## src/rtl/key_debouncer_pkg.sv

```systemverilog
// Shared definitions for the key debouncer: FSM state encoding and the
// default qualification window for a 50 MHz system clock.
package key_debouncer_pkg;

    typedef enum logic [1:0] {
        ST_RELEASED    = 2'd0,
        ST_PRESS_CHK   = 2'd1,
        ST_PRESSED     = 2'd2,
        ST_RELEASE_CHK = 2'd3
    } state_e;

    // 10 ms at 50 MHz.
    localparam int unsigned DEBOUNCE_CYCLES_50MHZ = 500000;

endpackage

```

## src/rtl/key_debouncer_sync_2ff.sv

```systemverilog
// Two-flop synchronizer for a single asynchronous level input; both flops
// clear to 0 on synchronous reset so a released switch is assumed.
module sync_2ff (
    input  logic clk,
    input  logic reset,
    input  logic d_i,
    output logic q_o
);

    logic meta_q;
    logic sync_q;

    // NOTE: sequential state is always written with non-blocking assignments
    // so every flop samples the pre-edge value of its neighbours.
    always_ff @(posedge clk) begin
        if (reset) begin
            meta_q <= 1'b0;
            sync_q <= 1'b0;
        end else begin
            meta_q <= d_i;
            sync_q <= meta_q;
        end
    end

    assign q_o = sync_q;

endmodule

```

## src/rtl/key_debouncer.sv

```systemverilog
// Push-button debouncer: synchronizes the raw key, qualifies each level change
// over DEBOUNCE_CYCLES samples and emits a clean level plus press/release strobes.
module key_debouncer
    import key_debouncer_pkg::*;
#(
    parameter int unsigned DEBOUNCE_CYCLES = DEBOUNCE_CYCLES_50MHZ,
    parameter int unsigned CNT_W           = 20,
    parameter bit          KEY_ACTIVE_LOW  = 1'b1
) (
    input  logic clk,
    input  logic reset,
    input  logic key_raw,
    output logic key_level,
    output logic press_pulse,
    output logic release_pulse,
    output logic busy
);

    localparam logic [CNT_W-1:0] CNT_ONE  = CNT_W'(1);
    localparam logic [CNT_W-1:0] CNT_LAST = CNT_W'(DEBOUNCE_CYCLES - 1);

    logic key_norm;
    logic key_sync;

    state_e             state_q, state_d;
    logic [CNT_W-1:0]   cnt_q, cnt_d;
    logic               key_level_q, key_level_d;
    logic               press_q, press_d;
    logic               release_q, release_d;
    logic               busy_q, busy_d;

    assign key_norm = KEY_ACTIVE_LOW ? ~key_raw : key_raw;

    sync_2ff u_sync (
        .clk   (clk),
        .reset (reset),
        .d_i   (key_norm),
        .q_o   (key_sync)
    );

    // NOTE: every signal driven here gets a default first, so no path through
    // the case can leave it unassigned and infer a latch.
    always_comb begin
        state_d = state_q;
        cnt_d   = cnt_q;
        case (state_q)
            ST_RELEASED: begin
                if (key_sync) begin
                    state_d = ST_PRESS_CHK;
                    cnt_d   = CNT_ONE;
                end else begin
                    cnt_d = '0;
                end
            end
            ST_PRESS_CHK: begin
                if (!key_sync) begin
                    state_d = ST_RELEASED;
                    cnt_d   = '0;
                end else if (cnt_q == CNT_LAST) begin
                    state_d = ST_PRESSED;
                    cnt_d   = '0;
                end else begin
                    cnt_d = cnt_q + CNT_ONE;
                end
            end
            ST_PRESSED: begin
                if (!key_sync) begin
                    state_d = ST_RELEASE_CHK;
                    cnt_d   = CNT_ONE;
                end else begin
                    cnt_d = '0;
                end
            end
            ST_RELEASE_CHK: begin
                if (key_sync) begin
                    state_d = ST_PRESSED;
                    cnt_d   = '0;
                end else if (cnt_q == CNT_LAST) begin
                    state_d = ST_RELEASED;
                    cnt_d   = '0;
                end else begin
                    cnt_d = cnt_q + CNT_ONE;
                end
            end
            default: begin
                state_d = ST_RELEASED;
                cnt_d   = '0;
            end
        endcase
    end

    // Outputs are decoded from the registered state and registered again; the
    // level holds through RELEASE_CHK and strobes mark its edges.
    always_comb begin
        key_level_d = (state_q == ST_PRESSED) || (state_q == ST_RELEASE_CHK);
        busy_d      = (state_q == ST_PRESS_CHK) || (state_q == ST_RELEASE_CHK);
        press_d     = key_level_d & ~key_level_q;
        release_d   = ~key_level_d & key_level_q;
    end

    always_ff @(posedge clk) begin
        if (reset) begin
            state_q     <= ST_RELEASED;
            cnt_q       <= '0;
            key_level_q <= 1'b0;
            press_q     <= 1'b0;
            release_q   <= 1'b0;
            busy_q      <= 1'b0;
        end else begin
            state_q     <= state_d;
            cnt_q       <= cnt_d;
            key_level_q <= key_level_d;
            press_q     <= press_d;
            release_q   <= release_d;
            busy_q      <= busy_d;
        end
    end

    assign key_level     = key_level_q;
    assign press_pulse   = press_q;
    assign release_pulse = release_q;
    assign busy          = busy_q;

endmodule

```

## config.mk

```make
export PLATFORM = ihp-sg13g2
export DESIGN_NAME = key_debouncer
export DESIGN_NICKNAME = d
export VERILOG_FILES = /design/src/rtl/key_debouncer_pkg.sv /design/src/rtl/key_debouncer_sync_2ff.sv /design/src/rtl/key_debouncer.sv
export SDC_FILE = /design/constraint.sdc
export NUM_CORES = 1
export LEC_CHECK = 0
export ABC_AREA = 1
export BUFFER_PORTS_ARGS = -buffer_cell sg13g2_buf_2
export CAP_MARGIN = 15
export CORE_ASPECT_RATIO = 0.75
export CORE_MARGIN = 24
export CORE_UTILIZATION = 40
export DETAILED_ROUTE_END_ITERATION = 10
export PLACE_DENSITY = 0.56
export SLEW_MARGIN = 0
export SYNTH_ARGS = -nofsm -noshare
export SYNTH_HDL_FRONTEND = slang
export SYNTH_SLANG_ARGS = --single-unit
```

## constraint.sdc

```tcl
create_clock -name clk -period 1.8 [get_ports clk]
set_clock_uncertainty 0.1 [all_clocks]
set_input_delay 0.27 -clock clk [delete_from_list [all_inputs] [get_ports clk]]
set_output_delay 0.27 -clock clk [all_outputs]
set_load 0.02 [all_outputs]
```

==> metrics.md, run 1 <==
| Metric | Value |
|---|---|
| CP max stage delay | 0.22 ns |
| Most common cell after layout, fill and taps aside | nor2_1 |
| Root buf cell | buf_4 |
| Setup bufs post-CTS | 0 |
| H-tree levels | 2 |
| XOR/XNOR Fraction of Synth Area | 0.01906 |
| GRT Util Overall | 0.03039 |
| Top fanout value on the critical path | 5 |
| Cells after synthesis | 140 |
| Largest family of logic cells by synthesized area | simple AND/OR/NAND/NOR gates |
| Port buffer count | 6 |
| CTS Hold Bufs | 0 |
| Period minus WS final | 1.666 ns |
| Cell mode on critical path | buf_2 |
| Drt first pass iters | 4 |
| Num Clock Sinks | 28 |
| Worst path arrival time | 1.63 ns |
| Die Y-Extent | 113.4 um |
| Max-fanout violation count | 0 |
| Final Setup Violations | 0 |
| Max_slew headroom | 0.9338 |
| Largest net degree at the start of global routing | 9 |
| Well Taps | 0 |
| Metal2 WL | 1557 um |
| Horiz. Die Dim | 135.3 um |
| Number of nets still failing antenna checks after routing | 0 |
| Fin. max-slew vios | 0 |
| Worst-case clock buffer depth | 2 |
| Row Count | 16 |
| Fin worst setup slack | 0.1339 ns |
| TNS Setup | 0 ns |
| Pin slew with the least headroom to its limit | 0.1659 ns |
| Post-synthesis compound-gate area fraction | 0.02383 |
| Leakage | 0.1657 uW |
| Routed Wire Length | 3006 um |
| CTS buffer count | 5 |
| Simple-gate share of the synthesized area | 0.2931 |
| Max VDD drop | 4.510 mV |
| P&R area growth vs syn | 18.19% |
| Vias in the first global route | 949 |
| Initial Utilization | 0.4347 |
| Antenna violations before repair | 0 |
| Hold Crit Class | primary input to register |
| Overall die area | 0.01534 mm2 |
| WP buf/inv | 4 |
| Commonest cells after routing, fill and taps aside | nor2_1 (30), dfrbpq_1 (28), tiehi (28), inv_1 (24), nor3_1 (17) |
| Crit path kind | register to register |
| CTS tree | done |
| Status | finished, final reports clean |
| Drt first-iter violations | 37 |
| CP startpoint kind | register |
| First-pass GRT wire length | 5090 um |
| FF+latch count, synth | 28 |
| Final Wtd Congestion | 0.4416 |
| FMAX | 600.2 MHz |
| Clk slew on worst S/H paths | 0.05 ns |
| Io pins | 7 |
| Post-synthesis mux area share | 0 |
| Mean Syn Cell Area | 16.32 um2 |
| Drc violations | 0 |
| Critical Path RT | 1.76 ns |
| DP Worst Slack | 0.04124 ns |
| Post-CTS Resized | 0 |
| DR vias/cell | 4.868 |
| Crit end category | register |
| CP Cell Sequence | nand2_2 > nor3_2 > nand4_1 > buf_2 > nor3_2 > nand4_1 > buf_2 > nor4_2 > buf_2 > nand2_2 > inv_1 > nor2_1 > nor3_1 |
| Final worst-path cycle share | 0.9256 |
| Total gr overflow | 0 |
| WL/cell | 15.82 um |
| Core Region | 0.005255 mm2 |
| Synth warn | 1 |
| Final Hold Viols | 0 |
| Diode count | 0 |
| Metal3 wire len | 1449 um |
| Metal4 wire len | 0 um |
| Total number of vias | 925 |
| Sequential element share of the synthesized area | 0.6005 |
| Mapped Area | 0.002284 mm2 |
| Pwr Density | 407.2 mW/mm2 |
| Largest delay contributor family on the critical path | simple AND/OR/NAND/NOR gates |
| Layout cell share with drive strength beyond 1 | 0.1000 |
| MaxCap Viol Count | 0 |
| Slowest stage cell, crit path | dfrbpq_1 |
| DP HPWL | 2336 um |
| Clk Latency, worst-skew pair | 0.20 ns |
| Final nets | 195 |
| Distinct cells, synth | 19 |
[routing by layer]
metal | GRT usage | vias up | share of wire
Metal3 | 0.05402 | 0 | 0.48
Metal2 | 0.06916 | 385 | 0.52
Metal5 | 0 | - | 0
Metal1 | - | 540 | -
Metal4 | 0 | 0 | 0
[sequential cells by signal (all words and copies together) (netlist names)]
| name | cells |
|---|---|
| busy | 1 |
| u_sync.q_o | 1 |
| release_pulse | 1 |
| u_sync.meta_q | 1 |
| press_pulse | 1 |
| key_level | 1 |
| cnt_q | 20 |
| state_q | 2 |
[final cells by class]
type,count,area (um2)
Clock buffer,5,72.58
Fill cell,312,2555
Inverter,24,130.6
Multi-Input combinational cell,86,767.5
Sequential cell,28,1372
Tie cell,28,203.2
Timing Repair Buffer,19,154.2
[cells by family (layout without fill, tap and decap cells)]
kind of cell / after synthesis / in the layout
simple gates: 77 / 77
other cells: 1 / 28
compound gates: 6 / 6
flops: 28 / 28
buf+inv: 25 / 48
xor+xnor: 3 / 3
[Yosys cell counts]
library cell,count,area share
nor3_2,2,0.014
nand2_2,2,0.0095
xnor2_1,2,0.013
nor4_2,1,0.0095
tiehi,1,0.0032
nand4_1,5,0.024
nand2_1,12,0.038
nor2_1,30,0.095
nor4_1,2,0.0095
buf_1,1,0.0032
xor2_1,1,0.0064
a21oi_1,4,0.016
inv_1,24,0.057
o21ai_1,2,0.0079
nor3_1,17,0.068
dfrbpq_1,28,0.60
nand3_1,1,0.0040
nor2b_1,4,0.016
and3_1,1,0.0056
[final timing paths]
check	slack [ns]	from	cells past startpoint	to
worst min register to register	0.16	u_sync.meta_q	1	u_sync.q_o
worst max register to register	0.13	cnt_q[0]	13	cnt_q[16]
worst max-delay path	0.13	cnt_q[0]	13	cnt_q[16]
worst min-delay path	0.08	key_raw	2	u_sync.meta_q
[worst register-to-register path, stage delays in order (launching register included)]
cell,delay [ns]
dfrbpq_1,0.22
nand2_2,0.08
nor3_2,0.09
nand4_1,0.11
buf_2,0.12
nor3_2,0.13
nand4_1,0.12
buf_2,0.12
nor4_2,0.11
buf_2,0.12
nand2_2,0.05
inv_1,0.05
nor2_1,0.04
nor3_1,0.09
[power breakdown]
group          switching, uW  internal, uW
registers               3.07           849
logic                   15.3          6.16
clock network            123           103
total                    141           958
[stage by stage]
| step | util | cell area [um2] | total power [uW] | hold slack, ns | cells |
|---|---|---|---|---|---|
| global route | 0.5138 | 2700 | 1135 | 0.06503 | 190 |
| floorplan | - | 2480 | 878.0 | 0.1432 | 167 |
| finish | 0.5138 | 2700 | 1099 | 0.07832 | 190 |
| CTS | 0.4990 | 2622 | 1112 | 0.07126 | 180 |
| detailed placement | 0.4852 | 2549 | 885.0 | 0.1511 | 175 |
| global placement | 0.4852 | 2549 | 884.4 | 0.1481 | 175 |
(Power assumes the default switching activity.)
==> inputs of run 2 (changes only) <==
PLACE_DENSITY = default   (was 0.56)
==> metrics.md, run 2 (synthesis results as in run 1) <==
| Metric | Value |
|---|---|
| Pwr Density | 409.9 mW/mm2 (+0.67%) |
| Total number of vias | 959 (+3.7%) |
| CTS buffer count | 5 (unchanged) |
| First-pass GRT wire length | 4996 um (-1.8%) |
| Worst path arrival time | 1.63 ns (about the same) |
| Hold EP | u_sync.meta_q |
| WL/cell | 16.13 um (+1.9%) |
| Pin slew with the least headroom to its limit | 0.2093 ns (+0.04336 ns) |
| P&R area growth vs syn | 17.32% |
| Clk Latency, worst-skew pair | 0.19 ns (about the same) |
| HP Start | key_raw |
| CP startpoint kind | register |
| Vias in the first global route | 907 (-4.4%) |
| Reg-to-Reg Start | cnt_q[0] |
| CP max stage delay | 0.21 ns (about the same) |
| Final Hold Viols | 0 (unchanged) |
| Fin. max-slew vios | 0 (unchanged) |
| Final Wtd Congestion | 0.4323 (-2.1%) |
| Worst R2R Setup Slack | 0.14 ns (about the same) |
| TNS Setup | 0 ns (unchanged) |
| Core Region | 0.005255 mm2 (unchanged) |
| Well Taps | 0 (unchanged) |
| Routed Wire Length | 3016 um (+0.33%) |
| WHS Path Cells | 2 (unchanged) |
| Slowest stage cell, crit path | dfrbpq_1 |
| Biggest register | cnt_q |
| Total gr overflow | 0 (unchanged) |
| Die Y-Extent | 113.4 um (unchanged) |
| Final nets | 192 (-1.5%) |
| Worst r2r dst | cnt_q[19] |
| Initial Utilization | 0.4347 (unchanged) |
| H-tree levels | 2 (unchanged) |
| Drc violations | 0 (unchanged) |
| Hold Crit Class | primary input to register |
| DP HPWL | 2403 um (+2.8%) |
| Most common cell after layout, fill and taps aside | nor2_1 |
| Largest net degree at the start of global routing | 9 (unchanged) |
| Crit end category | register |
| FMAX | 602.6 MHz (+0.39%) |
| Number of flip-flops in the largest register | 20 (unchanged) |
| Cells after DPL | 175 (unchanged) |
| Commonest cells after routing, fill and taps aside | nor2_1 (30), dfrbpq_1 (28), tiehi (28), inv_1 (24), nor3_1 (16) |
| DR vias/cell | 5.128 (+5.3%) |
| CTS tree | done |
| Max_slew headroom | 0.9165 (-0.01729) |
| Post-route design area | 0.002680 mm2 (-0.74%) |
| Antenna violations before repair | 0 (unchanged) |
| Row Count | 16 (unchanged) |
| CP Cell Sequence | nand2_2 > nor3_2 > nand4_1 > nor3_2 > nand4_1 > buf_1 > nor3_2 > nand4_1 > nand2_1 > nand2_1 > nor2b_1 |
| Final worst-path cycle share | 0.9220 (-0.003628) |
| GRT Util Overall | 0.02952 (-0.0008663) |
| Worst-case clock buffer depth | 2 (unchanged) |
| Leakage | 0.1653 uW (-0.27%) |
| Final Setup Violations | 0 (unchanged) |
| Diode count | 0 (unchanged) |
| Top fanout value on the critical path | 3 (-2) |
| DP Area | 0.002549 mm2 (unchanged) |
| Biggest regs | cnt_q (20), state_q (2) |
| Final std cells w/o fill | 187 (-1.6%) |
| Horiz. Die Dim | 135.3 um (unchanged) |
| Num Clock Sinks | 28 (unchanged) |
| Critical Path RT | 1.77 ns (about the same) |
| Io pins | 7 (unchanged) |
| Crit path kind | register to register |
| Root buf cell | buf_4 |
| Overall die area | 0.01534 mm2 (unchanged) |
| Layout cell share with drive strength beyond 1 | 0.09091 (-0.009091) |
| Drt first pass iters | 4 (unchanged) |
| Max-fanout violation count | 0 (unchanged) |
| Port buffer count | 6 (unchanged) |
| MaxCap Viol Count | 0 (unchanged) |
| Number of nets still failing antenna checks after routing | 0 (unchanged) |
| CTS Hold Bufs | 0 (unchanged) |
| RSZ-0062 raised after global routing | no |
| Period minus WS final | 1.660 ns (-0.006531 ns) |
| Drt first-iter violations | 52 (+41%) |
| Reg2Reg Depth | 11 (-2) |
| Status | finished, final reports clean |
| Max VDD drop | 5.721 mV (+27%) |
| Hold WS | 0.09518 ns (+0.01686 ns) |
| Clk slew on worst S/H paths | 0.05 ns (about the same) |
==> run 2: cell count changes in the layout (fill, tap and decap cells not counted), sizes merged <==
| cell | delta |
|---|---|
| buf | -3 |
==> run 2: timing repair <==
| action | 4_1_cts | 5_1_grt |
|---|---|---|
| endpoints found under the setup margin | 0 | 6 |
| setup buffers | 0 | 7 |
| resized for setup | 0 | 1 |
==> run 2: per-layer routing <==
metal / track usage / routed length, um
Metal2: 0.07099 / 1631
Metal4: 0 / 53
Metal3: 0.04955 / 1331
Metal5: 0 / 0
==> run 2: worst max-delay path by stage <==
stage	start	slack, ns	to	cells past startpoint
2_1_floorplan	cnt_q[0]	0.23	cnt_q[17]	10
3_3_place_gp	cnt_q[0]	0.12	cnt_q[17]	10
3_5_place_dp	cnt_q[0]	0.04	cnt_q[16]	10
4_1_cts	cnt_q[0]	0.03	cnt_q[16]	10
5_1_grt	cnt_q[0]	0.004	cnt_q[16]	10
6_report	cnt_q[0]	0.14	cnt_q[19]	11
==> run 2: layout make-up <==
cell class	instances	area, um2
sequential	28	1372
tie	28	203.2
multi-input combinational	86	774.7
timing repair buffer	16	127.0
clock buffer	5	72.58
fill	319	2575
inverter	24	130.6
==> run 2: metrics by stage <==
stage | worst slack (ns) | total power, uW | utilization
6_report | 0.1404 | 1099 | 0.5100
3_5_place_dp | 0.04444 | 885.0 | 0.4852
2_1_floorplan | 0.2295 | 878.0 | -
4_1_cts | 0.02886 | 1110 | 0.4990
3_3_place_gp | 0.1239 | 884.3 | 0.4852
5_1_grt | 0.003873 | 1135 | 0.5100
==> run 2: worst max-delay path: cells and delay by family (launching register included) <==
kind,cells,cell delay (ns)
AND/OR/NAND/NOR,10,1.11
flip-flops,1,0.21
buffers and inverters,1,0.13
==> run 2: report_power, final <==
group | switching (uW) | internal [uW] | total, uW
Combinational | 15.7 | 6.16 | 21.8
Sequential | 3.12 | 849 | 852
Clock | 122 | 103 | 225
==> inputs of run 3 (changes only) <==
SETUP_SLACK_MARGIN = 0.5   (was default)
TNS_END_PERCENT = 50   (was default)
==> metrics.md, run 3 (synthesis results as in run 1) <==
| Metric | Value |
|---|---|
| Combined area of the multi-input logic cells | 829.2 um2 (+7.0%) |
| Worst r2r dst | cnt_q[19] |
| Die Y-Extent | 113.4 um (unchanged) |
| DR vias/cell | 5.074 (-1.1%) |
| Drt first pass iters | 4 (unchanged) |
| Drt first-iter violations | 72 (+38%) |
| Port buffer count | 6 (unchanged) |
| FF/Latch Area | 0.001379 mm2 (+0.53%) |
| Final worst-path cycle share | 0.8577 (-0.06427) |
| Total power draw | 1124 uW (+2.3%) |
| Fill cells | 306 (-4.1%) |
| Overall die area | 0.01534 mm2 (unchanged) |
| Antenna violations before repair | 0 (unchanged) |
| HP Start | key_raw |
| Final Hold Viols | 0 (unchanged) |
| Worst path arrival time | 1.52 ns (-0.11 ns) |
| WHS Path Cells | 2 (unchanged) |
| Worst-case clock buffer depth | 2 (unchanged) |
| H-tree levels | 2 (unchanged) |
| Row Count | 16 (unchanged) |
| Slowest stage cell, crit path | dfrbpq_2 |
| CP Cell Sequence | nand2_2 > nor3_2 > nand4_1 > buf_2 > nor3_2 > nand4_1 > buf_2 > buf_2 > nor3_2 > nand4_1 > nand2_1 > nand2_1 > nor2b_1 |
| WP buf/inv | 3 (+2) |
| DP HPWL | 2380 um (-0.92%) |
| Drc violations | 0 (unchanged) |
| Initial Utilization | 0.4347 (unchanged) |
| Status | finished, final reports clean |
| Pin slew with the least headroom to its limit | 0.1643 ns (-0.04496 ns) |
| Core Region | 0.005255 mm2 (unchanged) |
| CP startpoint kind | register |
| Final Setup Violations | 0 (unchanged) |
| Fin. max-slew vios | 0 (unchanged) |
| CTS tree | done |
| DP Worst Slack | 0.1202 ns (+0.07576 ns) |
| MaxCap Viol Count | 0 (unchanged) |
| Fin util | 0.5473 (+0.03729) |
| Io pins | 7 (unchanged) |
| Crit path kind | register to register |
| Crit end category | register |
| Period minus WS final | 1.544 ns (-0.1157 ns) |
| Biggest regs | cnt_q (20), state_q (2) |
| CTS buffer count | 5 (unchanged) |
| TNS Setup | 0 ns (unchanged) |
| Hold Crit Class | primary input to register |
| Final nets | 205 (+6.8%) |
| Max VDD drop | 3.322 mV (-42%) |
| Total number of vias | 1030 (+7.4%) |
| Pwr Density | 390.8 mW/mm2 (-4.7%) |
| Largest delay contributor family on the critical path | simple AND/OR/NAND/NOR gates |
| Top fanout value on the critical path | 3 (unchanged) |
| Clk slew on worst S/H paths | 0.05 ns (about the same) |
| Hold EP | u_sync.meta_q |
| Largest net degree at the start of global routing | 9 (unchanged) |
| Biggest register | cnt_q |
| Horiz. Die Dim | 135.3 um (unchanged) |
| FMAX | 647.7 MHz (+7.5%) |
| Layout cell share with drive strength beyond 1 | 0.2118 (+0.1209) |
| Number of flip-flops in the largest register | 20 (unchanged) |
| Num Clock Sinks | 28 (unchanged) |
| Max-fanout violation count | 0 (unchanged) |
| Routed Wire Length | 3453 um (+14%) |
| Well Taps | 0 (unchanged) |
| P&R area growth vs syn | 25.89% |
| Diode count | 0 (unchanged) |
| Number of nets still failing antenna checks after routing | 0 (unchanged) |
| Fin worst setup slack | 0.2561 ns (+0.1157 ns) |
| Worst R2R Setup Slack | 0.26 ns (+0.12 ns) |
| Vias in the first global route | 1040 (+15%) |
| Most common cell after layout, fill and taps aside | tiehi |
| CTS Hold Bufs | 0 (unchanged) |
| GRT Util Overall | 0.03305 (+0.003532) |
| CP max stage delay | 0.20 ns (about the same) |
| Reg-to-Reg Start | cnt_q[1] |
| Final Wtd Congestion | 0.4348 (+0.58%) |
| Critical Path RT | 1.78 ns (about the same) |
| First-pass GRT wire length | 5673 um (+14%) |
| Leakage | 0.1566 uW (-5.2%) |
| Root buf cell | buf_4 |
| Commonest cells after routing, fill and taps aside | tiehi (28), dfrbpq_1 (24), nor2_1 (23), inv_1 (21), buf_1 (19) |
| WL/cell | 17.01 um (+5.5%) |
| RSZ-0062 raised after global routing | yes |
| Max_slew headroom | 0.9345 (+0.01793) |
| Reg2Reg Depth | 13 (+2) |
| Clk Latency, worst-skew pair | 0.19 ns (about the same) |
| Total gr overflow | 0 (unchanged) |
-- run 3: cell count changes in the layout (fill, tap and decap cells not counted), sizes merged --
cell | previous run | this run
buf | 21 | 37
-- run 3: area by class of cell --
type                            instances  area share
Tie cell                               28     0.07066
Timing Repair Buffer                   29     0.08139
Inverter                               24     0.04732
Clock buffer                            8     0.03281
Sequential cell                        28      0.4795
Multi-Input combinational cell         86      0.2883
-- run 3: worst max path at each step --
stage	from	end	slack [ns]	cells after the start
final	cnt_q[1]	cnt_q[19]	0.26	13
after global placement	cnt_q[1]	cnt_q[19]	0.16	10
after floorplan	cnt_q[1]	cnt_q[18]	0.23	10
after CTS	cnt_q[1]	cnt_q[13]	0.25	13
after detailed placement	cnt_q[1]	cnt_q[15]	0.12	9
after global routing	cnt_q[1]	cnt_q[19]	0.09	13
-- run 3: worst register-to-register path, delay by kind of cell (launching register included) --
kind	cells	stage delay (ns)
buf+inv	3	0.30
simple gates	10	0.84
flops	1	0.20
-- run 3: power breakdown --
group	internal [uW]	switching (uW)
sequential	849	3.01
combinational	6.16	15.3
clock	121	129
-- run 3: what timing repair did --
action                                  CTS  global route
setup buffers                            15             4
endpoints found under the setup margin    9            14
pin swaps                                 5             4
resized for setup                        12            11
-- run 3: per-stage QoR --
stage	area, um2	hold slack (ns)	cells
after CTS	2807	0.07186	199
after global placement	2558	0.1496	176
after floorplan	2482	0.1432	167
after global routing	2876	0.05888	203
after detailed placement	2558	0.1518	176
final	2876	0.08069	203
-- run 3: per-layer routing --
metal | routed length [um] | track usage | up-vias
Metal4 | 97 | 0 | 0
Metal1 | - | - | 564
Metal2 | 1929 | 0.08262 | 447
Metal3 | 1426 | 0.05308 | 19
Metal5 | 0 | 0 | -
